The PDK used here is ASAP7 with modified .lib files: the timing, capacitance and power values were changed, while the .lef, .gds and wire RC files are unchanged. All results below are for the modified .lib, and differ from what the original PDK gives.

<file path="src/rtl/arb_pkg.sv">
// Shared definitions for the 8-way round-robin arbiter.
// Holds requester count, index width and the FSM state encoding.
package arb_pkg;

  localparam int N     = 8;
  localparam int IDX_W = 3;

  typedef enum logic {
    IDLE  = 1'b0,
    GRANT = 1'b1
  } state_t;

endpackage

</file>
<file path="src/rtl/rr_prio_pick.sv">
// Rotated priority pick: first set bit of i_vec scanning from i_start upward, wrapping.
// Ports: i_vec (requests), i_start (scan origin), o_idx (winner), o_found (any bit set).
module rr_prio_pick
  import arb_pkg::*;
(
  input  logic [N-1:0]     i_vec,
  input  logic [IDX_W-1:0] i_start,
  output logic [IDX_W-1:0] o_idx,
  output logic             o_found
);

  logic [2*N-1:0]   w_dbl;
  logic [N-1:0]     w_rot;
  logic [IDX_W-1:0] w_enc;

  // Rotate right by i_start so the scan origin lands on bit 0.
  assign w_dbl = {i_vec, i_vec};
  assign w_rot = w_dbl[i_start +: N];

  // Lowest set bit wins; iterate downward so the lowest assignment is last.
  always_comb begin
    w_enc = '0;
    for (int i = N - 1; i >= 0; i--) begin
      if (w_rot[i]) w_enc = IDX_W'(i);
    end
  end

  // Undo the rotation; 3-bit add wraps naturally.
  assign o_idx   = w_enc + i_start;
  assign o_found = |i_vec;

endmodule

</file>
<file path="src/rtl/rr_arb8.sv">
// Round-robin arbiter for 8 requesters with a per-owner hold limit.
// Ports: clk, rst (sync, active high), req[7:0]; gnt[7:0] one-hot, gnt_idx[2:0], gnt_valid.
module rr_arb8
  import arb_pkg::*;
#(
  parameter int MAX_HOLD = 16
) (
  input  logic             clk,
  input  logic             rst,
  input  logic [N-1:0]     req,
  output logic [N-1:0]     gnt,
  output logic [IDX_W-1:0] gnt_idx,
  output logic             gnt_valid
);

  localparam int HW = $clog2(MAX_HOLD);

  state_t           r_state, w_state_nxt;
  logic [IDX_W-1:0] r_ptr, w_ptr_nxt;
  logic [HW-1:0]    r_hold, w_hold_nxt;
  logic [N-1:0]     r_gnt, w_gnt_nxt;
  logic [IDX_W-1:0] r_idx, w_idx_nxt;
  logic             r_valid, w_valid_nxt;

  logic [IDX_W-1:0] w_start;
  logic [IDX_W-1:0] w_pick;
  logic             w_found;
  logic [IDX_W-1:0] w_after;

  // While granted, the next owner is searched from just past the
  // current one; ptr only matters when coming out of IDLE.
  assign w_after = r_idx + IDX_W'(1);
  assign w_start = (r_state == GRANT) ? w_after : r_ptr;

  rr_prio_pick u_pick (
    .i_vec   (req),
    .i_start (w_start),
    .o_idx   (w_pick),
    .o_found (w_found)
  );

  always_ff @(posedge clk) begin
    if (rst) begin
      r_state <= IDLE;
      r_ptr   <= '0;
      r_hold  <= '0;
      r_gnt   <= '0;
      r_idx   <= '0;
      r_valid <= 1'b0;
    end else begin
      r_state <= w_state_nxt;
      r_ptr   <= w_ptr_nxt;
      r_hold  <= w_hold_nxt;
      r_gnt   <= w_gnt_nxt;
      r_idx   <= w_idx_nxt;
      r_valid <= w_valid_nxt;
    end
  end

  always_comb begin
    w_state_nxt = r_state;
    w_ptr_nxt   = r_ptr;
    w_hold_nxt  = r_hold;
    w_gnt_nxt   = r_gnt;
    w_idx_nxt   = r_idx;
    w_valid_nxt = r_valid;
    unique case (r_state)
      IDLE: begin
        if (w_found) begin
          w_state_nxt = GRANT;
          w_idx_nxt   = w_pick;
          w_gnt_nxt   = N'(1) << w_pick;
          w_valid_nxt = 1'b1;
          w_hold_nxt  = '0;
        end
      end
      GRANT: begin
        if (!req[r_idx]) begin
          w_ptr_nxt  = w_after;
          w_hold_nxt = '0;
          if (w_found) begin
            w_idx_nxt = w_pick;
            w_gnt_nxt = N'(1) << w_pick;
          end else begin
            w_state_nxt = IDLE;
            w_idx_nxt   = '0;
            w_gnt_nxt   = '0;
            w_valid_nxt = 1'b0;
          end
        end else if (r_hold == HW'(MAX_HOLD - 1)) begin
          // Timeout: owner still requesting, so w_found is guaranteed.
          w_ptr_nxt  = w_after;
          w_hold_nxt = '0;
          w_idx_nxt  = w_pick;
          w_gnt_nxt  = N'(1) << w_pick;
        end else begin
          w_hold_nxt = r_hold + HW'(1);
        end
      end
      default: w_state_nxt = IDLE;
    endcase
  end

  always_comb begin
    gnt       = r_gnt;
    gnt_idx   = r_idx;
    gnt_valid = r_valid;
  end

endmodule

</file>
<file path="config.mk">
export PLATFORM = asap7
export DESIGN_NAME = rr_arb8
export DESIGN_NICKNAME = d
export VERILOG_FILES = /design/src/rtl/arb_pkg.sv /design/src/rtl/rr_prio_pick.sv /design/src/rtl/rr_arb8.sv
export SDC_FILE = /design/constraint.sdc
export NUM_CORES = 1
export LEC_CHECK = 0
export BC_NLDM_LIB_FILES = /design/modified/asap7sc7p5t_AO_RVT_FF_nldm_211120.lib /design/modified/asap7sc7p5t_INVBUF_RVT_FF_nldm_220122.lib /design/modified/asap7sc7p5t_OA_RVT_FF_nldm_211120.lib /design/modified/asap7sc7p5t_SIMPLE_RVT_FF_nldm_211120.lib /design/modified/asap7sc7p5t_SEQ_RVT_FF_nldm_220123.lib
export BUFFER_PORTS_ARGS = -buffer_cell BUFx4_ASAP7_75t_R
export CAP_MARGIN = 20
export CORE_AREA = 0.8 0.8 7.9 8.1
export CORNER = BC
export DETAILED_ROUTE_END_ITERATION = 12
export DIE_AREA = 0 0 8.7 8.9
export PLACE_DENSITY_LB_ADDON = 0.2
export SETUP_SLACK_MARGIN = 40.0
export SYNTH_ARGS = -nofsm -noshare
export SYNTH_HDL_FRONTEND = slang
export SYNTH_SLANG_ARGS = --single-unit
</file>
<file path="constraint.sdc">
# times in ps, capacitances in fF
create_clock -name clk -period 560 [get_ports clk]
set_input_delay 84 -clock clk [delete_from_list [all_inputs] [get_ports clk]]
set_output_delay 84 -clock clk [all_outputs]
set_load 5 [all_outputs]
</file>
<file path="asap7_excerpts/config.mk">
# Some lines of asap7/config.mk
# The design's config.mk overrides what is set with ?=.
export DONT_USE_CELLS          = *x1p*_ASAP7* *xp*_ASAP7*
export DONT_USE_CELLS          += SDF* ICG*
export IO_PLACER_H             ?= M4
export IO_PLACER_V             ?= M5
export PLACE_DENSITY ?= 0.60
export MIN_ROUTING_LAYER       ?= M2
export MIN_CLK_ROUTING_LAYER   ?= M4
export MAX_ROUTING_LAYER       ?= M7
</file>
<file path="asap7_excerpts/tech.lef">
# Some lines of asap7/lef/asap7_tech_1x_201209.lef
LAYER M1
  TYPE ROUTING ;
  DIRECTION VERTICAL ;
  PITCH 0.036 ;
  WIDTH 0.018 ;
END M1
LAYER M2
  TYPE ROUTING ;
  DIRECTION HORIZONTAL ;
  WIDTH 0.018 ;
  PITCH 0.045 0.036 ;
END M2
LAYER M3
  TYPE ROUTING ;
  DIRECTION VERTICAL ;
  PITCH 0.036 ;
  WIDTH 0.018 ;
END M3
LAYER M4
  TYPE ROUTING ;
  DIRECTION HORIZONTAL ;
  PITCH 0.048 ;
  WIDTH 0.024 ;
END M4
LAYER M5
  TYPE ROUTING ;
  DIRECTION VERTICAL ;
  PITCH 0.048 ;
  WIDTH 0.024 ;
END M5
LAYER M6
  TYPE ROUTING ;
  DIRECTION HORIZONTAL ;
  PITCH 0.064 ;
  WIDTH 0.032 ;
END M6
LAYER M7
  TYPE ROUTING ;
  DIRECTION VERTICAL ;
  PITCH 0.064 ;
  WIDTH 0.032 ;
  TYPE ROUTING ;
  DIRECTION VERTICAL ;
END M7
# Some lines of asap7/lef/asap7sc7p5t_28_R_1x_220121a.lef
SITE asap7sc7p5t
  CLASS CORE ;
  SIZE 0.054 BY 0.270 ;
END asap7sc7p5t
</file>
<file path="asap7_excerpts/setRC.tcl">
# Some lines of asap7/setRC.tcl
# Resistance in kohm and capacitance in fF, per um of wire. Final timing uses extracted values instead.
set_layer_rc -layer M2 -resistance 4.62311E-02 -capacitance 1.84542E-01
set_layer_rc -layer M3 -resistance 3.63251E-02 -capacitance 1.53955E-01
set_layer_rc -layer M4 -resistance 2.03083E-02 -capacitance 1.89434E-01
set_layer_rc -layer M5 -resistance 1.93005E-02 -capacitance 1.71593E-01
set_layer_rc -layer M6 -resistance 1.18619E-02 -capacitance 1.76146E-01
set_layer_rc -layer M7 -resistance 1.25311E-02 -capacitance 1.47030E-01
set_wire_rc -signal -resistance 3.23151E-02 -capacitance 1.73323E-01
set_wire_rc -clock -resistance 5.13971E-02 -capacitance 1.44549E-01
</file>
<file path="asap7_excerpts/modified/cells.lib">
/* modified .lib (not the original values) */
/* Excerpt of the modified library that the flow read. It holds, for a selection of cell families,
   the type with the most instances after synthesis (run 1). Some cells of the worst setup path
   after synthesis (run 1) are included. Some of that path's arcs have their delay table, with only
   the index points near the path's slews and loads. Of an arc's conditions, only those that set its
   delay on the path are kept. Further tables are examples, with their first few index points only.
   All files have the units and conditions of the first. Everything else is left out. */
/* /design/modified/asap7sc7p5t_AO_RVT_FF_nldm_211120.lib (modified) */
library (asap7sc7p5t_AO_RVT_FF_nldm_211120) {
  delay_model : table_lookup;
  capacitive_load_unit (1,ff);
  leakage_power_unit : "1pW";
  time_unit : "1ps";
  voltage_unit : "1V";
  nom_voltage : 0.77;
  lu_table_template (delay_template_7x7_x1) {
    variable_1 : input_net_transition;
    variable_2 : total_output_net_capacitance;
  }
  cell (AO32x1_ASAP7_75t_R) {
    area : 0.11664;
    leakage_power () {
      value : 112.659;
    }
    pin (Y) {
      direction : output;
      function : "(A1 * A2 * A3) + (B1 * B2)";
      timing () {
        related_pin : "B1";
        timing_sense : positive_unate;
        timing_type : combinational;
        when : "(A1 * A2 * !A3 * B2)";
        cell_rise (delay_template_7x7_x1) {
          index_1 ("5, 10");
          index_2 ("0.72, 1.44");
          values ( \
            "9.59475, 11.1794", \
            "10.4442, 12.0256" \
          );
        }
      }
    }
    pin (A1) {
      direction : input;
      capacitance : 0.428068;
    }
    pin (A2) {
      direction : input;
      capacitance : 0.361697;
    }
    pin (A3) {
      direction : input;
      capacitance : 0.398435;
    }
    pin (B1) {
      direction : input;
      capacitance : 0.37415;
    }
    pin (B2) {
      direction : input;
      capacitance : 0.341179;
    }
  }
}
/* /design/modified/asap7sc7p5t_INVBUF_RVT_FF_nldm_220122.lib (modified) */
library (asap7sc7p5t_INVBUF_RVT_FF_nldm_211120) {
  lu_table_template (delay_template_7x7_x1) {
    variable_1 : input_net_transition;
    variable_2 : total_output_net_capacitance;
  }
  cell (BUFx2_ASAP7_75t_R) {
    area : 0.0729;
    leakage_power () {
      value : 74.8016;
    }
    pin (Y) {
      direction : output;
      function : "A";
    }
    pin (A) {
      direction : input;
      capacitance : 0.502027;
    }
  }
  cell (BUFx6f_ASAP7_75t_R) {
    area : 0.1458;
    pin (Y) {
      direction : output;
      function : "A";
      timing () {
        related_pin : "A";
        timing_sense : positive_unate;
        timing_type : combinational;
        cell_rise (delay_template_7x7_x1) {
          index_1 ("5, 10");
          index_2 ("2.88, 5.76");
          values ( \
            "10.7324, 12.3632", \
            "12.245, 13.8675" \
          );
        }
      }
    }
    pin (A) {
      direction : input;
      capacitance : 1.15985;
    }
  }
  cell (INVx1_ASAP7_75t_R) {
    area : 0.04374;
    leakage_power () {
      value : 45.6627;
    }
    pin (Y) {
      direction : output;
      function : "!A";
      timing () {
        related_pin : "A";
        timing_sense : negative_unate;
        timing_type : combinational;
        cell_fall (delay_template_7x7_x1) {
          index_1 ("5, 10, 20, 40");
          index_2 ("0.72, 1.44");
          values ( \
            "3.89565, 5.2944", \
            "4.90566, 6.58747", \
            "6.17636, 8.43297", \
            "7.76135, 10.8039" \
          );
        }
      }
    }
    pin (A) {
      direction : input;
      capacitance : 0.629019;
    }
  }
}
/* /design/modified/asap7sc7p5t_OA_RVT_FF_nldm_211120.lib (modified) */
library (asap7sc7p5t_OA_RVT_FF_nldm_211120) {
  lu_table_template (delay_template_7x7_x1) {
    variable_1 : input_net_transition;
    variable_2 : total_output_net_capacitance;
  }
  cell (OA211x2_ASAP7_75t_R) {
    area : 0.11664;
    pin (Y) {
      direction : output;
      function : "(A1 * B * C) + (A2 * B * C)";
      timing () {
        related_pin : "A2";
        timing_sense : positive_unate;
        timing_type : combinational;
        cell_fall (delay_template_7x7_x1) {
          index_1 ("5, 10");
          index_2 ("1.44, 2.88");
          values ( \
            "17.5869, 19.7967", \
            "18.6104, 20.8114" \
          );
        }
      }
    }
    pin (A1) {
      direction : input;
      capacitance : 0.422109;
    }
    pin (A2) {
      direction : input;
      capacitance : 0.444927;
    }
    pin (B) {
      direction : input;
      capacitance : 0.340873;
    }
    pin (C) {
      direction : input;
      capacitance : 0.348864;
    }
  }
  cell (OA21x2_ASAP7_75t_R) {
    area : 0.10206;
    leakage_power () {
      value : 129.048;
    }
    pin (Y) {
      direction : output;
      function : "(A1 * B) + (A2 * B)";
    }
    pin (A1) {
      direction : input;
      capacitance : 0.482318;
    }
    pin (A2) {
      direction : input;
      capacitance : 0.505822;
    }
    pin (B) {
      direction : input;
      capacitance : 0.49633;
    }
  }
}
/* /design/modified/asap7sc7p5t_SIMPLE_RVT_FF_nldm_211120.lib (modified) */
library (asap7sc7p5t_SIMPLE_RVT_FF_nldm_250407) {
  lu_table_template (delay_template_7x7) {
    variable_1 : input_net_transition;
    variable_2 : total_output_net_capacitance;
  }
  power_lut_template (power_template_7x7) {
    variable_1 : input_transition_time;
    variable_2 : total_output_net_capacitance;
  }
  cell (AND3x1_ASAP7_75t_R) {
    area : 0.08748;
    cell_leakage_power : 90.92;
    leakage_power () {
      value : 90.92;
    }
    pin (Y) {
      direction : output;
      function : "(A * B * C)";
      internal_power () {
        related_pin : "C";
        rise_power (power_template_7x7) {
          index_1 ("5, 10, 20");
          index_2 ("0.72, 1.44, 2.88");
          values ( \
            "0.34764, 0.357081, 0.368473", \
            "0.337389, 0.346728, 0.358156", \
            "0.327878, 0.333988, 0.344168" \
          );
        }
      }
    }
    pin (A) {
      direction : input;
      capacitance : 0.470392;
    }
    pin (B) {
      direction : input;
      capacitance : 0.440962;
    }
    pin (C) {
      direction : input;
      capacitance : 0.4647;
    }
  }
  cell (AND4x1_ASAP7_75t_R) {
    area : 0.10206;
    pin (Y) {
      direction : output;
      function : "(A * B * C * D)";
      timing () {
        related_pin : "C";
        timing_sense : positive_unate;
        timing_type : combinational;
        cell_fall (delay_template_7x7) {
          index_1 ("5, 10");
          index_2 ("1.44, 2.88");
          values ( \
            "10.3945, 13.1096", \
            "11.694, 14.4162" \
          );
        }
      }
    }
    pin (A) {
      direction : input;
      capacitance : 0.473465;
    }
    pin (B) {
      direction : input;
      capacitance : 0.441978;
    }
    pin (C) {
      direction : input;
      capacitance : 0.44072;
    }
    pin (D) {
      direction : input;
      capacitance : 0.45364;
    }
  }
  cell (FAx1_ASAP7_75t_R) {
    area : 0.20412;
    cell_leakage_power : 161.427;
    leakage_power () {
      value : 161.427;
    }
    pin (CON) {
      direction : output;
      function : "(!A * !B) + (!A * !CI) + (!B * !CI)";
    }
    pin (SN) {
      direction : output;
      function : "(A * B * !CI) + (A * !B * CI) + (!A * B * CI) + (!A * !B * !CI)";
      timing () {
        related_pin : "CI";
        timing_sense : non_unate;
        timing_type : combinational;
        cell_rise (delay_template_7x7) {
          index_1 ("5, 10, 20");
          index_2 ("1.44, 2.88, 5.76");
          values ( \
            "20.1342, 30.4216, 50.8979", \
            "20.9859, 31.3059, 51.8107", \
            "22.6518, 33.0597, 53.5985" \
          );
        }
      }
    }
    pin (A) {
      direction : input;
      capacitance : 1.53246;
    }
    pin (B) {
      direction : input;
      capacitance : 1.68148;
    }
    pin (CI) {
      direction : input;
      capacitance : 1.23847;
    }
  }
  cell (NAND2x1_ASAP7_75t_R) {
    area : 0.08748;
    cell_leakage_power : 57.688;
    leakage_power () {
      value : 57.688;
    }
    pin (Y) {
      direction : output;
      function : "(!A) + (!B)";
      timing () {
        related_pin : "A";
        timing_sense : negative_unate;
        timing_type : combinational;
        cell_rise (delay_template_7x7) {
          index_1 ("5, 10");
          index_2 ("0.72, 1.44, 2.88");
          values ( \
            "6.04885, 7.61062, 10.6465", \
            "7.3273, 8.8984, 11.9549" \
          );
        }
      }
    }
    pin (A) {
      direction : input;
      capacitance : 0.809235;
    }
    pin (B) {
      direction : input;
      capacitance : 0.810412;
    }
  }
  cell (NOR2x1_ASAP7_75t_R) {
    area : 0.08748;
    cell_leakage_power : 51.8364;
    leakage_power () {
      value : 51.8364;
    }
    pin (Y) {
      direction : output;
      function : "(!A * !B)";
      timing () {
        related_pin : "B";
        timing_sense : negative_unate;
        timing_type : combinational;
        cell_rise (delay_template_7x7) {
          index_1 ("5, 10");
          index_2 ("0.72, 1.44, 2.88");
          values ( \
            "4.47978, 5.95153, 8.79007", \
            "5.51306, 7.07257, 9.93427" \
          );
        }
      }
    }
    pin (A) {
      direction : input;
      capacitance : 0.81708;
    }
    pin (B) {
      direction : input;
      capacitance : 0.828143;
    }
  }
  cell (OR3x1_ASAP7_75t_R) {
    area : 0.08748;
    cell_leakage_power : 55.3331;
    leakage_power () {
      value : 55.3331;
    }
    pin (Y) {
      direction : output;
      function : "(A) + (B) + (C)";
      internal_power () {
        related_pin : "C";
        rise_power (power_template_7x7) {
          index_1 ("5, 10");
          index_2 ("0.72, 1.44");
          values ( \
            "0.28151, 0.290722", \
            "0.274502, 0.281827" \
          );
        }
      }
    }
    pin (A) {
      direction : input;
      capacitance : 0.634084;
    }
    pin (B) {
      direction : input;
      capacitance : 0.594791;
    }
    pin (C) {
      direction : input;
      capacitance : 0.62688;
    }
  }
  cell (OR4x1_ASAP7_75t_R) {
    area : 0.10206;
    pin (Y) {
      direction : output;
      function : "(A) + (B) + (C) + (D)";
      timing () {
        related_pin : "A";
        timing_sense : positive_unate;
        timing_type : combinational;
        cell_fall (delay_template_7x7) {
          index_1 ("10, 20");
          index_2 ("0.72, 1.44, 2.88");
          values ( \
            "13.1945, 14.8642, 17.5894", \
            "14.7632, 16.4248, 19.1472" \
          );
        }
      }
    }
    pin (A) {
      direction : input;
      capacitance : 0.637222;
    }
    pin (B) {
      direction : input;
      capacitance : 0.595236;
    }
    pin (C) {
      direction : input;
      capacitance : 0.593964;
    }
    pin (D) {
      direction : input;
      capacitance : 0.61153;
    }
  }
  cell (XOR2x2_ASAP7_75t_R) {
    area : 0.16038;
    cell_leakage_power : 162.452;
    leakage_power () {
      value : 162.452;
    }
    pin (Y) {
      direction : output;
      function : "(A * !B) + (!A * B)";
      timing () {
        related_pin : "A";
        timing_sense : non_unate;
        timing_type : combinational;
        cell_rise (delay_template_7x7) {
          index_1 ("5, 10");
          index_2 ("1.44, 2.88, 5.76");
          values ( \
            "14.7867, 16.4416, 19.2587", \
            "15.7259, 17.3835, 20.2" \
          );
        }
      }
    }
    pin (A) {
      direction : input;
      capacitance : 0.746869;
    }
    pin (B) {
      direction : input;
      capacitance : 0.811305;
    }
  }
}
/* /design/modified/asap7sc7p5t_SEQ_RVT_FF_nldm_220123.lib (modified) */
library (asap7sc7p5t_SEQ_RVT_FF_nldm_220123) {
  lu_table_template (delay_template_7x7) {
    variable_1 : input_net_transition;
    variable_2 : total_output_net_capacitance;
  }
  power_lut_template (passive_power_template_7x1) {
    variable_1 : input_transition_time;
  }
  cell (DFFHQNx1_ASAP7_75t_R) {
    area : 0.2916;
    leakage_power () {
      value : 138.642;
    }
    pin (QN) {
      direction : output;
      function : "IQN";
      timing () {
        related_pin : "CLK";
        timing_sense : non_unate;
        timing_type : rising_edge;
        cell_rise (delay_template_7x7) {
          index_1 ("5, 10, 20");
          index_2 ("0.72, 1.44, 2.88");
          values ( \
            "32.0672, 35.2319, 40.4063", \
            "33.5614, 36.6883, 41.8686", \
            "35.9971, 39.1638, 44.3372" \
          );
        }
      }
    }
    pin (CLK) {
      direction : input;
      capacitance : 0.428048;
      internal_power () {
        when : "(!D * !QN)";
        fall_power (passive_power_template_7x1) {
          index_1 ("5, 10, 20");
          values ( \
            "0.810231, 0.803691, 0.79787" \
          );
        }
      }
    }
    pin (D) {
      direction : input;
      capacitance : 0.509507;
    }
    ff (IQN,IQNN) {
      clocked_on : "CLK";
      next_state : "!D";
    }
  }
}
</file>
# results with the modified .lib
The excerpt's cells in the synthesized netlist (run 1)
{ "synth_cells_by_type": {"columns": ["lib_cell", "n", "total_area_um2"], "rows": [
  ["INVx1", 29, 1.268],
  ["DFFHQNx1", 20, 5.832],
  ["AND3x1", 18, 1.575],
  ["OR3x1", 17, 1.487],
  ["NOR2x1", 14, 1.225],
  ["OR4x1", 12, 1.225],
  ["OA21x2", 11, 1.123],
  ["NAND2x1", 11, 0.962],
  ["AO32x1", 9, 1.050],
  ["OA211x2", 9, 1.050],
  ["BUFx2", 9, 0.656],
  ["BUFx6f", 6, 0.875],
  ["AND4x1", 5, 0.510],
  ["XOR2x2", 3, 0.481],
  ["FAx1", 1, 0.204],
  ["types not in the excerpt (16)", 57, 6.809],
  ["total", 231, 26.331]
]} }

Slew, load and delay along the worst setup path after synthesis (run 1)
Ideal clock, no wire load.
{ "synth_path_start": {"path_type": "input to register", "port_arrival_ps": 84.0} }
{ "synth_path_arcs": {"columns": ["lib_cell", "pins", "edges", "input_transition_ps", "load_cap_fF", "arc_delay_ps"], "rows": [
  ["INVx1", "A to Y", "rise to fall", 0.0, 0.63, 2.8],
  ["OR3x1", "A to Y", "fall to fall", 3.1, 0.43, 9.6],
  ["AND4x1", "C to Y", "fall to fall", 4.2, 2.24, 11.7],
  ["OR3x1", "B to Y", "fall to fall", 10.3, 0.34, 11.0],
  ["OA211x2", "B to Y", "fall to fall", 3.9, 0.73, 18.8],
  ["OA221x2", "B1 to Y", "fall to fall", 7.5, 0.44, 16.7],
  ["OA211x2", "A2 to Y", "fall to fall", 6.0, 2.54, 19.5],
  ["AND3x1", "C to Y", "fall to fall", 11.1, 1.24, 11.4],
  ["FAx1", "CI to SN", "fall to rise", 6.6, 2.70, 29.4],
  ["INVx1", "A to Y", "rise to fall", 34.4, 1.11, 8.8],
  ["OR4x1", "A to Y", "fall to fall", 10.9, 0.83, 13.6],
  ["NOR2x1", "B to Y", "fall to rise", 6.1, 0.75, 4.8],
  ["AO32x1", "B1 to Y", "rise to rise", 6.1, 1.16, 10.8],
  ["BUFx6f", "A to Y", "rise to rise", 7.1, 0.51, 10.0]
]} }
{ "synth_capture": {"arrival_time_ps": 262.8, "t_required_ps": 546.0, "setup_slack_ps": 283.2} }

# results with the modified .lib
==> results.json, run 1 <==
{
  "startpoint_type": "flip-flop",
  "clkTransAtPathRegs_ps": 22,
  "yosysMostFrequentCell": "INVx1",
  "synthAdderAreaFrac_pct": 1.27,
  "place.gp.congestion": 0.579,
  "synth_ff_type": "DFFHQNx1",
  "final_util_pct": 54.7,
  "root_buffer": "BUFx2",
  "synth_cell_types": 31,
  "coreArea_um2": 51.6,
  "hold_viol_final": 0,
  "combPwrFrac_pct": 67.6,
  "synth_cells": 231,
  "worstMarginPinSlew_ps": 66.2,
  "drc": 0,
  "clock_sinks": 20,
  "synth_area_per_cell_um2": 0.114,
  "slew_headroom_pct": 79.3,
  "synth-compound-area-share_pct": 24.5,
  "period_needed_ps": 294,
  "rows": 27,
  "io_pins": 22,
  "ant_nets": 0,
  "synth_simple_gate_area_share_pct": 35.3,
  "cap_violations": 0,
  "clock_skew_ps": 1.95,
  "p_leak_nw": 18.6,
  "gr-total-overflow": 0,
  "powerDensity_mw_per_mm2": 14500,
  "rsz0062_at_grt": "no",
  "cts_resized": 0,
  "ys_seq_area_share_pct": 22.1,
  "crit_type": "reg2reg",
  "internal_power_mw": 0.252,
  "grt_pass1_wl_um": 817,
  "place_ws_ps": 266,
  "first_iter_violations": 18,
  "dr.pass1.iters": 4,
  "place_inst": 283,
  "critPathMaxFanout": 13,
  "required_ps": 585,
  "worstPathCellList": "NAND2x1 -> NAND2x1 -> AO221x1 -> AND3x1 -> OA211x2 -> OA221x2 -> OA211x2 -> AND3x1 -> FAx1 -> INVx1 -> OR4x1 -> NOR2x1 -> AO32x1",
  "slowest_delay_ps": 62,
  "fin_crit_sh_pct": 52.5,
  "fmax_mhz": 3400,
  "tns_ps": 0,
  "end_kind": "flip-flop",
  "vias": 2053,
  "finalMaxSlewViolations": 0,
  "cts_tree": "done",
  "drive_gt1_share_pct": 26.6,
  "dpl.hpwl_um": 375,
  "irDropWorstVdd_uv": 2440,
  "synth_comb_area_leader": "simple AND/OR/NAND/NOR gates",
  "cts_hold_buf": 0,
  "dieArea_um2": 77.4,
  "synth_top_area_share_pct": 22.1,
  "critPathArrivalTime_ps": 319,
  "ys_ff_latch": 20,
  "track_usage_pct": 7.96,
  "synth_nets": 242,
  "p_sw_share_pct": 38.2,
  "initial_core_util_pct": 51.1,
  "slowest_stage": "DFFHQNx1",
  "numCtsBuffers": 3,
  "cp_num_buf_inv": 1,
  "die_x_um": 8.70,
  "synth_xor_area_share_pct": 3.10,
  "status": "finished clean",
  "portBuffers": 21,
  "setup_ws_ps": 266,
  "pwr-share-seq_pct": 23.8,
  "critical-path-top-delay-family": "simple AND/OR/NAND/NOR gates",
  "drt_wl_total_um": 493,
  "clk_latency_ps": 31,
  "grt_max_degree": 16,
  "synthArstFlopShare_pct": 0,
  "p_clk_share_pct": 8.5,
  "dieHeight_um": 8.90,
  "htree_levels": 1,
  "setup_viol": 0,
  "n_antenna_cell": 0,
  "grt_pass1_vias": 1893,
  "cts_buffer_depth": 2,
  "fin_cells": 287,
  "synthTopCellsByCount": "29 x INVx1, 20 x DFFHQNx1, 18 x AND3x1",
  "syn_to_final_growth_pct": 7.03,
  "synth.area.top_cells": "DFFHQNx1 22%, AND3x1 6.0%, OR3x1 5.6%",
  "r2r_slack_ps": 266,
  "synth_area_um2": 26.3,
  "viasPerCell": 7.15,
  "fill_cells": 292,
  "hold_class": "reg2reg",
  "yosys_warnings": 1,
  "nNetsFinal": 245,
  "routedWlPerCell_um": 1.72,
  "p_sw_mw": 0.156,
  "cts_setup_buffers": 0,
  "synth_top_cell_by_area": "DFFHQNx1"
}
[metal layers]
metal / track usage, % / up-vias / routed length [µm]
M1: - / 817 / -
M2: 17.3 / 1112 / 193
M3: 17.4 / 105 / 256
M4: 1.27 / 19 / 28
M5: 2.09 / 0 / 14
M6: 0 / 0 / 0
M7: 0 / - / 0
[state kept, by name, indices dropped and copies added, names as in the netlist]
signal	count
r_state	1
r_ptr	3
r_hold	4
gnt_valid	1
gnt_idx	3
gnt	8
[metrics by stage]
stage	total power [mW]	hold WS [ps]	cell area, µm²
after floorplan	0.376	35.0	26.3
after global placement	0.374	35.1	27.8
after detailed placement	0.374	35.1	27.8
after CTS	0.408	35.4	28.2
after global routing	0.424	36.7	28.2
final	0.408	35.4	28.2
[worst reg2reg max path, delay by kind of cell, from the launching register on]
kind / cells / stage delay (ps)
AND/OR/NAND/NOR: 6 / 100
buffers and inverters: 1 / 11
adder cells (fa/ha/maj): 1 / 34
AO/OA/AOI/OAI: 5 / 81
flip-flops: 1 / 62
[kinds of logic after synthesis]
logic type	after synthesis
fa+ha+maj	2
flops	20
compound gates	55
buf+inv	53
simple gates	96
xor+xnor	5
[cells in the final DEF, fill, tap and decap left out, drive strengths merged, types with 4 or more instances in the layout]
cell type,instances
BUF,25
AO21,9
AO32,9
AO221,6
INV,30
NAND2,11
OR3,17
DFFHQN,20
NAND3,5
NOR2,14
OR4,12
AND4,5
AND3,18
OAI21,4
NOR3,4
OA211,9
AND2,7
OA21,11
[power groups by stage]
| stage | sequential, mW | clock, mW | combinational (mW) |
|---|---|---|---|
| 5_1_grt | 0.0984 | 0.0370 | 0.289 |
| 3_5_place_dp | 0.100 | 0 | 0.274 |
| 4_1_cts | 0.0975 | 0.0353 | 0.275 |
| 2_1_floorplan | 0.0948 | 0 | 0.281 |
| 3_3_place_gp | 0.100 | 0 | 0.274 |
| 6_report | 0.0973 | 0.0348 | 0.276 |
[cell type report]
type / instances / area (µm²) / share of cell area [%]
Tap cell: 54 / 1.57 / 5.59
Multi-Input combinational cell: 158 / 16.9 / 60.0
Clock buffer: 4 / 0.394 / 1.40
Timing Repair Buffer: 21 / 2.14 / 7.60
Inverter: 30 / 1.33 / 4.71
Sequential cell: 20 / 5.83 / 20.7
[worst paths after layout]
kind                  to  cells after the start     from
setup / recovery  gnt[5]                     13  r_state
hold / removal    gnt[3]                      2   gnt[3]
setup reg to reg  gnt[5]                     13  r_state
hold reg to reg   gnt[3]                      2   gnt[3]
Note: power is estimated with default switching activity, not from simulation.
==> inputs of run 2 (changes only) <==
Settings changed: ABC_AREA set to 1, CORE_AREA 0.8 0.8 7.9 8.1 to 0.8 0.8 8.2 8.4, DIE_AREA 0 0 8.7 8.9 to 0 0 9 9.2.
Clock period 560 ps to 240 ps, I/O delays scaled along.
# results with the modified .lib
==> results.json, run 2 <==
{
  "status": "finished clean",
  "gr-total-overflow": 0,
  "slew_headroom_pct": 84.7,
  "grt_max_degree": 20,
  "vias": 2000,
  "track_usage_pct": 7.59,
  "coreArea_um2": 55.5,
  "p_sw_mw": 0.584,
  "fin_crit_sh_pct": 89.7,
  "pwr-share-seq_pct": 19.2,
  "dieHeight_um": 9.20,
  "synthArstFlopShare_pct": 0,
  "dr.pass1.iters": 2,
  "root_buffer": "BUFx2",
  "cap_violations": 0,
  "viasPerCell": 6.08,
  "synth_top_cell_by_area": "AOI21x1",
  "final_common_cell": "AOI21x1",
  "r2r_slack_ps": 25,
  "synth_area_per_cell_um2": 0.117,
  "synth_cell_types": 30,
  "synth_ff_type": "DFFHQNx1",
  "largest_register_ffs": 8,
  "crit_top_cell": "AOI21x1",
  "p_clk_share_pct": 4.6,
  "nNetsFinal": 285,
  "slowest_delay_ps": 39,
  "final_cell_mix": "55 x AOI21x1, 31 x INVx1, 23 x NOR2x1, 21 x BUFx4, 20 x OAI21x1",
  "combPwrFrac_pct": 76.2,
  "powerDensity_mw_per_mm2": 40800,
  "cp-endpoint": "gnt[2]",
  "synthTopCellsByCount": "54 x AOI21x1, 33 x INVx1, 24 x NOR2x1",
  "grt_pass1_vias": 1982,
  "setup_viol": 0,
  "p_leak_nw": 19.9,
  "cts_buffer_depth": 2,
  "drc": 0,
  "critPathMaxFanout": 6,
  "synth_cells": 239,
  "finalMaxSlewViolations": 0,
  "clkTransAtPathRegs_ps": 25,
  "rsz0062_at_grt": "yes",
  "period_needed_ps": 215,
  "critical-path-top-delay-family": "compound AO/OA/AOI/OAI gates",
  "htree_levels": 1,
  "irDropWorstVdd_uv": 8660,
  "place_inst": 311,
  "hold_viol_final": 0,
  "ant_nets": 0,
  "numCtsBuffers": 3,
  "fmax_mhz": 4650,
  "timing.rr.start": "r_state",
  "synth_nets": 250,
  "dieArea_um2": 82.8,
  "synth_area_um2": 28.1,
  "rows": 28,
  "fill_cells": 322,
  "portBuffers": 21,
  "required_ps": 266,
  "yosys_warnings": 1,
  "reg2reg_to": "gnt[2]",
  "clock_sinks": 20,
  "placed_area_um2": 31.2,
  "grt_pass1_wl_um": 839,
  "slowest_stage": "DFFHQNx1",
  "p_sw_share_pct": 43.5,
  "fin_cells": 329,
  "clk_latency_ps": 33,
  "drt_wl_total_um": 469,
  "ys_seq_area_share_pct": 20.8,
  "io_pins": 22,
  "end_kind": "flip-flop",
  "tns_ps": 0,
  "stdcell_area_um2": 32.9,
  "final_util_pct": 59.3,
  "synth.area.top_cells": "AOI21x1 22%, DFFHQNx1 21%, OAI21x1 8.3%",
  "die_x_um": 9,
  "yosysMostFrequentCell": "AOI21x1",
  "startpoint_type": "flip-flop",
  "r2r_cells": 19,
  "internal_power_mw": 0.758,
  "dpl.hpwl_um": 382,
  "first_iter_violations": 57,
  "crit_start": "r_state",
  "n_antenna_cell": 0,
  "ys_ff_latch": 20,
  "hold_class": "in2reg",
  "routedWlPerCell_um": 1.43,
  "critPathArrivalTime_ps": 241,
  "hold_slack_ps": 25.5,
  "initial_core_util_pct": 50.6,
  "worstPathCellList": "BUFx3 -> INVx4 -> BUFx3 -> AOI21x1 -> OAI21x1 -> AO21x1 -> NAND2x2 -> OAI21x1 -> AOI21x1 -> NOR2x1 -> NAND2x2 -> INVx2 -> FAx1 -> XOR2x2 -> INVx2 -> AO21x1 -> AOI21x1 -> AOI21x1 -> NOR2x2",
  "synth_top_area_share_pct": 22.4,
  "clock_skew_ps": 3.64,
  "syn_to_final_growth_pct": 17.2,
  "crit_cells": 19,
  "cp_num_buf_inv": 5,
  "crit_type": "reg2reg",
  "place.gp.congestion": 0.537,
  "cts_tree": "done",
  "worstMarginPinSlew_ps": 48.9,
  "drive_gt1_share_pct": 30.0
}
[run 2: cell types whose count changed after synthesis, sizes merged, moves of 9 or more]
cell / previous run / this run
AND3: 18 / 2
AOI21: 3 / 54
BUF: 23 / 11
NOR2: 14 / 33
OA211: 9 / 0
OAI21: 4 / 20
OR3: 17 / 0
OR4: 12 / 0
[run 2: layout make-up]
type / count / area (µm²) / share of cell area, %
clock buffer: 3 / 0.219 / 0.665
clock inverter: 1 / 0.0729 / 0.222
inverter: 35 / 1.62 / 4.92
multi-input combinational: 174 / 19.6 / 59.5
sequential: 20 / 5.85 / 17.8
tap: 56 / 1.63 / 4.96
timing repair buffer: 40 / 3.92 / 11.9
[run 2: metrics by stage]
stage	setup WS (ps)	total power, mW
2_1_floorplan	19.7	1.08
3_3_place_gp	12.8	1.19
3_5_place_dp	10.3	1.19
4_1_cts	24.5	1.32
5_1_grt	12.9	1.40
6_report	24.8	1.34
[run 2: kinds of logic (layout without fill, tap and decap cells)]
family / Yosys count / after routing / synth area share [%]
flip-flops: 20 / 20 / 20.8
XOR/XNOR: 5 / 5 / 2.86
AO/OA/AOI/OAI: 103 / 104 / 42.0
buffers and inverters: 46 / 79 / 10.1
adder cells (fa/ha/maj): 1 / 1 / 0.727
AND/OR/NAND/NOR: 64 / 64 / 23.6
[run 2: power groups by stage]
stage	clock (mW)	combinational [mW]	sequential [mW]
2_1_floorplan	0	0.827	0.254
3_3_place_gp	0	0.927	0.263
3_5_place_dp	0	0.931	0.263
4_1_cts	0.0619	0.999	0.258
5_1_grt	0.0656	1.07	0.261
6_report	0.0615	1.02	0.258
[run 2: timing repair]
| action | in CTS | in global routing |
|---|---|---|
| resized for setup | 3 | 1 |
| cloned | 1 | 0 |
| pin swaps | 9 | 2 |
| setup buffers | 9 | 4 |
| hold buffers | 0 | 0 |
| endpoints found under the setup margin | 10 | 11 |
[run 2: worst min path at each step]
stage / from / cells after the start / endpoint
2_1_floorplan: r_hold[3] / 1 / r_hold[3]
3_3_place_gp: r_hold[3] / 1 / r_hold[3]
3_5_place_dp: r_hold[3] / 1 / r_hold[3]
4_1_cts: rst / 2 / gnt_idx[2]
5_1_grt: rst / 2 / gnt_idx[2]
6_report: rst / 2 / gnt_idx[2]
[run 2: worst reg2reg max path, delay by kind of cell (launching register included)]
kind            cells  stage delay (ps)
fa+ha+maj           1                8
flops               1               39
simple gates        4               28
xor+xnor            1               18
compound gates      8               71
buf+inv             5               46
[run 2: per-layer routing]
metal  global-route usage (%)  wire length, µm  up-vias
M7                          0                0        -
M6                          0                0        0
M5                      0.963                6        0
M2                       17.6              189     1052
M1                          -                -      862
M3                       15.6              239       74
M4                       2.50               33       12
==> inputs of run 3 (changes only) <==
Settings changed: PLACE_DENSITY set to 0.74, PLACE_DENSITY_LB_ADDON 0.2 to not set.
# results with the modified .lib
==> results.json, run 3 (synthesized netlist as in run 2, its figures left out) <==
{
  "worstMarginPinSlew_ps": 50.8,
  "holdPathStages": 2,
  "cts_buffer_depth": 2,
  "holdPathEnd": "r_hold[1]",
  "clkTransAtPathRegs_ps": 21,
  "place_inst": 308,
  "n_antenna_cell": 0,
  "dr.pass1.iters": 2,
  "drive_gt1_share_pct": 31.5,
  "timing.rr.start": "r_state",
  "dieHeight_um": 9.20,
  "largest_register_ffs": 8,
  "track_usage_pct": 7.69,
  "grt_pass1_vias": 1936,
  "fill_cells": 289,
  "viasPerCell": 6.24,
  "die_x_um": 9,
  "period_needed_ps": 219,
  "multi_input_area_um2": 19.7,
  "root_buffer": "BUFx2",
  "htree_levels": 1,
  "reg2reg_to": "gnt[0]",
  "numCtsBuffers": 3,
  "grt_max_degree": 20,
  "drt_wl_total_um": 473,
  "coreArea_um2": 55.5,
  "crit_type": "reg2reg",
  "slew_headroom_pct": 84.1,
  "dieArea_um2": 82.8,
  "io_pins": 22,
  "hold_class": "in2reg",
  "fin_cells": 332,
  "grt_pass1_wl_um": 854,
  "hold_viol_final": 0,
  "clock_sinks": 20,
  "powerDensity_mw_per_mm2": 41100,
  "drc": 0,
  "cap_violations": 0,
  "r2r_slack_ps": 21,
  "clk_latency_ps": 31,
  "finalMaxSlewViolations": 0,
  "rows": 28,
  "setup_ws_ps": 21.3,
  "fmax_mhz": 4570,
  "initial_core_util_pct": 50.6,
  "final_cell_mix": "55 x AOI21x1, 31 x INVx1, 23 x NOR2x1, 21 x BUFx4",
  "regArea_um2": 5.88,
  "gr-total-overflow": 0,
  "irDropWorstVdd_uv": 8100,
  "p_leak_nw": 20.4,
  "required_ps": 265,
  "nNetsFinal": 288,
  "vias": 2072,
  "syn_to_final_growth_pct": 18.9,
  "rsz0062_at_grt": "yes",
  "final_common_cell": "AOI21x1",
  "first_iter_violations": 9,
  "routedWlPerCell_um": 1.42,
  "clock_skew_ps": 2.17,
  "setup_viol": 0,
  "tns_ps": 0,
  "hold_slack_ps": 24.1,
  "ant_nets": 0,
  "critPathMaxFanout": 8,
  "dpl.hpwl_um": 387,
  "min_from": "rst",
  "total_power_mw": 1.37,
  "fin_crit_sh_pct": 91.1,
  "critPathArrivalTime_ps": 244,
  "startpoint_type": "flip-flop",
  "place.gp.congestion": 0.519,
  "end_kind": "flip-flop",
  "cts_tree": "done",
  "r2r_cells": 18,
  "portBuffers": 21,
  "status": "finished clean",
  "place_ws_ps": 3.93
}
==> run 3: metrics by stage <==
step           utilization [%]  instance area [µm²]
3_3_place_gp              55.6                 30.9
4_1_cts                   58.7                 32.6
2_1_floorplan                -                 28.1
5_1_grt                   60.1                 33.4
3_5_place_dp              55.6                 30.9
6_report                  60.1                 33.4
==> run 3: metal layers <==
layer / vias up / wire, µm / track usage [%] / part of all wire, %
M2: 1117 / 195 / 18.5 / 41
M4: 21 / 18 / 1.89 / 3.8
M5: 0 / 7 / 0.760 / 1.5
M3: 66 / 251 / 15.9 / 53
M6: 0 / 0 / 0 / 0
M1: 868 / - / - / -
M7: - / 0 / 0 / 0
==> run 3: area by class of cell <==
class	instances	area share [%]
multi-input cells	174	59.0
flip-flops and latches	20	17.6
repair buffers	43	12.5
well taps	56	4.90
inverters	35	4.85
clock buffers	4	1.18
==> run 3: worst max path at each step <==
| stage | start | to | depth (start not counted) |
|---|---|---|---|
| final | r_state | gnt[0] | 18 |
| after global routing | r_state | gnt[0] | 19 |
| after detailed placement | gnt_idx[1] | gnt[0] | 17 |
| after global placement | gnt_idx[1] | gnt[2] | 17 |
| after floorplan | r_state | gnt[0] | 20 |
| after CTS | r_state | gnt[0] | 18 |
==> run 3: critical path, stage by stage (launching register included) <==
cell and delay, ps:
DFFHQNx2 53, INVx4 12, NOR2x2 6, AOI21x1 17
OAI21x1 12, AO21x1 11, NAND2x2 7, OAI21x1 6
AOI21x1 6, NOR2x1 8, NAND2x2 7, INVx2 4
FAx1 8, XOR2x2 18, INVx2 4, AO21x1 9
AOI21x1 9, AOI21x1 6, NOR2x2 4
==> run 3: power breakdown <==
part | internal [mW] | switching [mW] | total, mW
sequential | 0.227 | 0.0346 | 0.261
combinational | 0.516 | 0.514 | 1.03
clock | 0.0470 | 0.0338 | 0.0809
total | 0.790 | 0.583 | 1.37
==> run 3: repair_timing <==
| action | 4_1_cts | 5_1_grt |
|---|---|---|
| setup buffers | 10 | 9 |
| hold buffers | 0 | 0 |
| gates resized for setup | 9 | 0 |
| pin swaps | 8 | 5 |
| cloned | 1 | 0 |
| setup endpoints to repair | 10 | 11 |
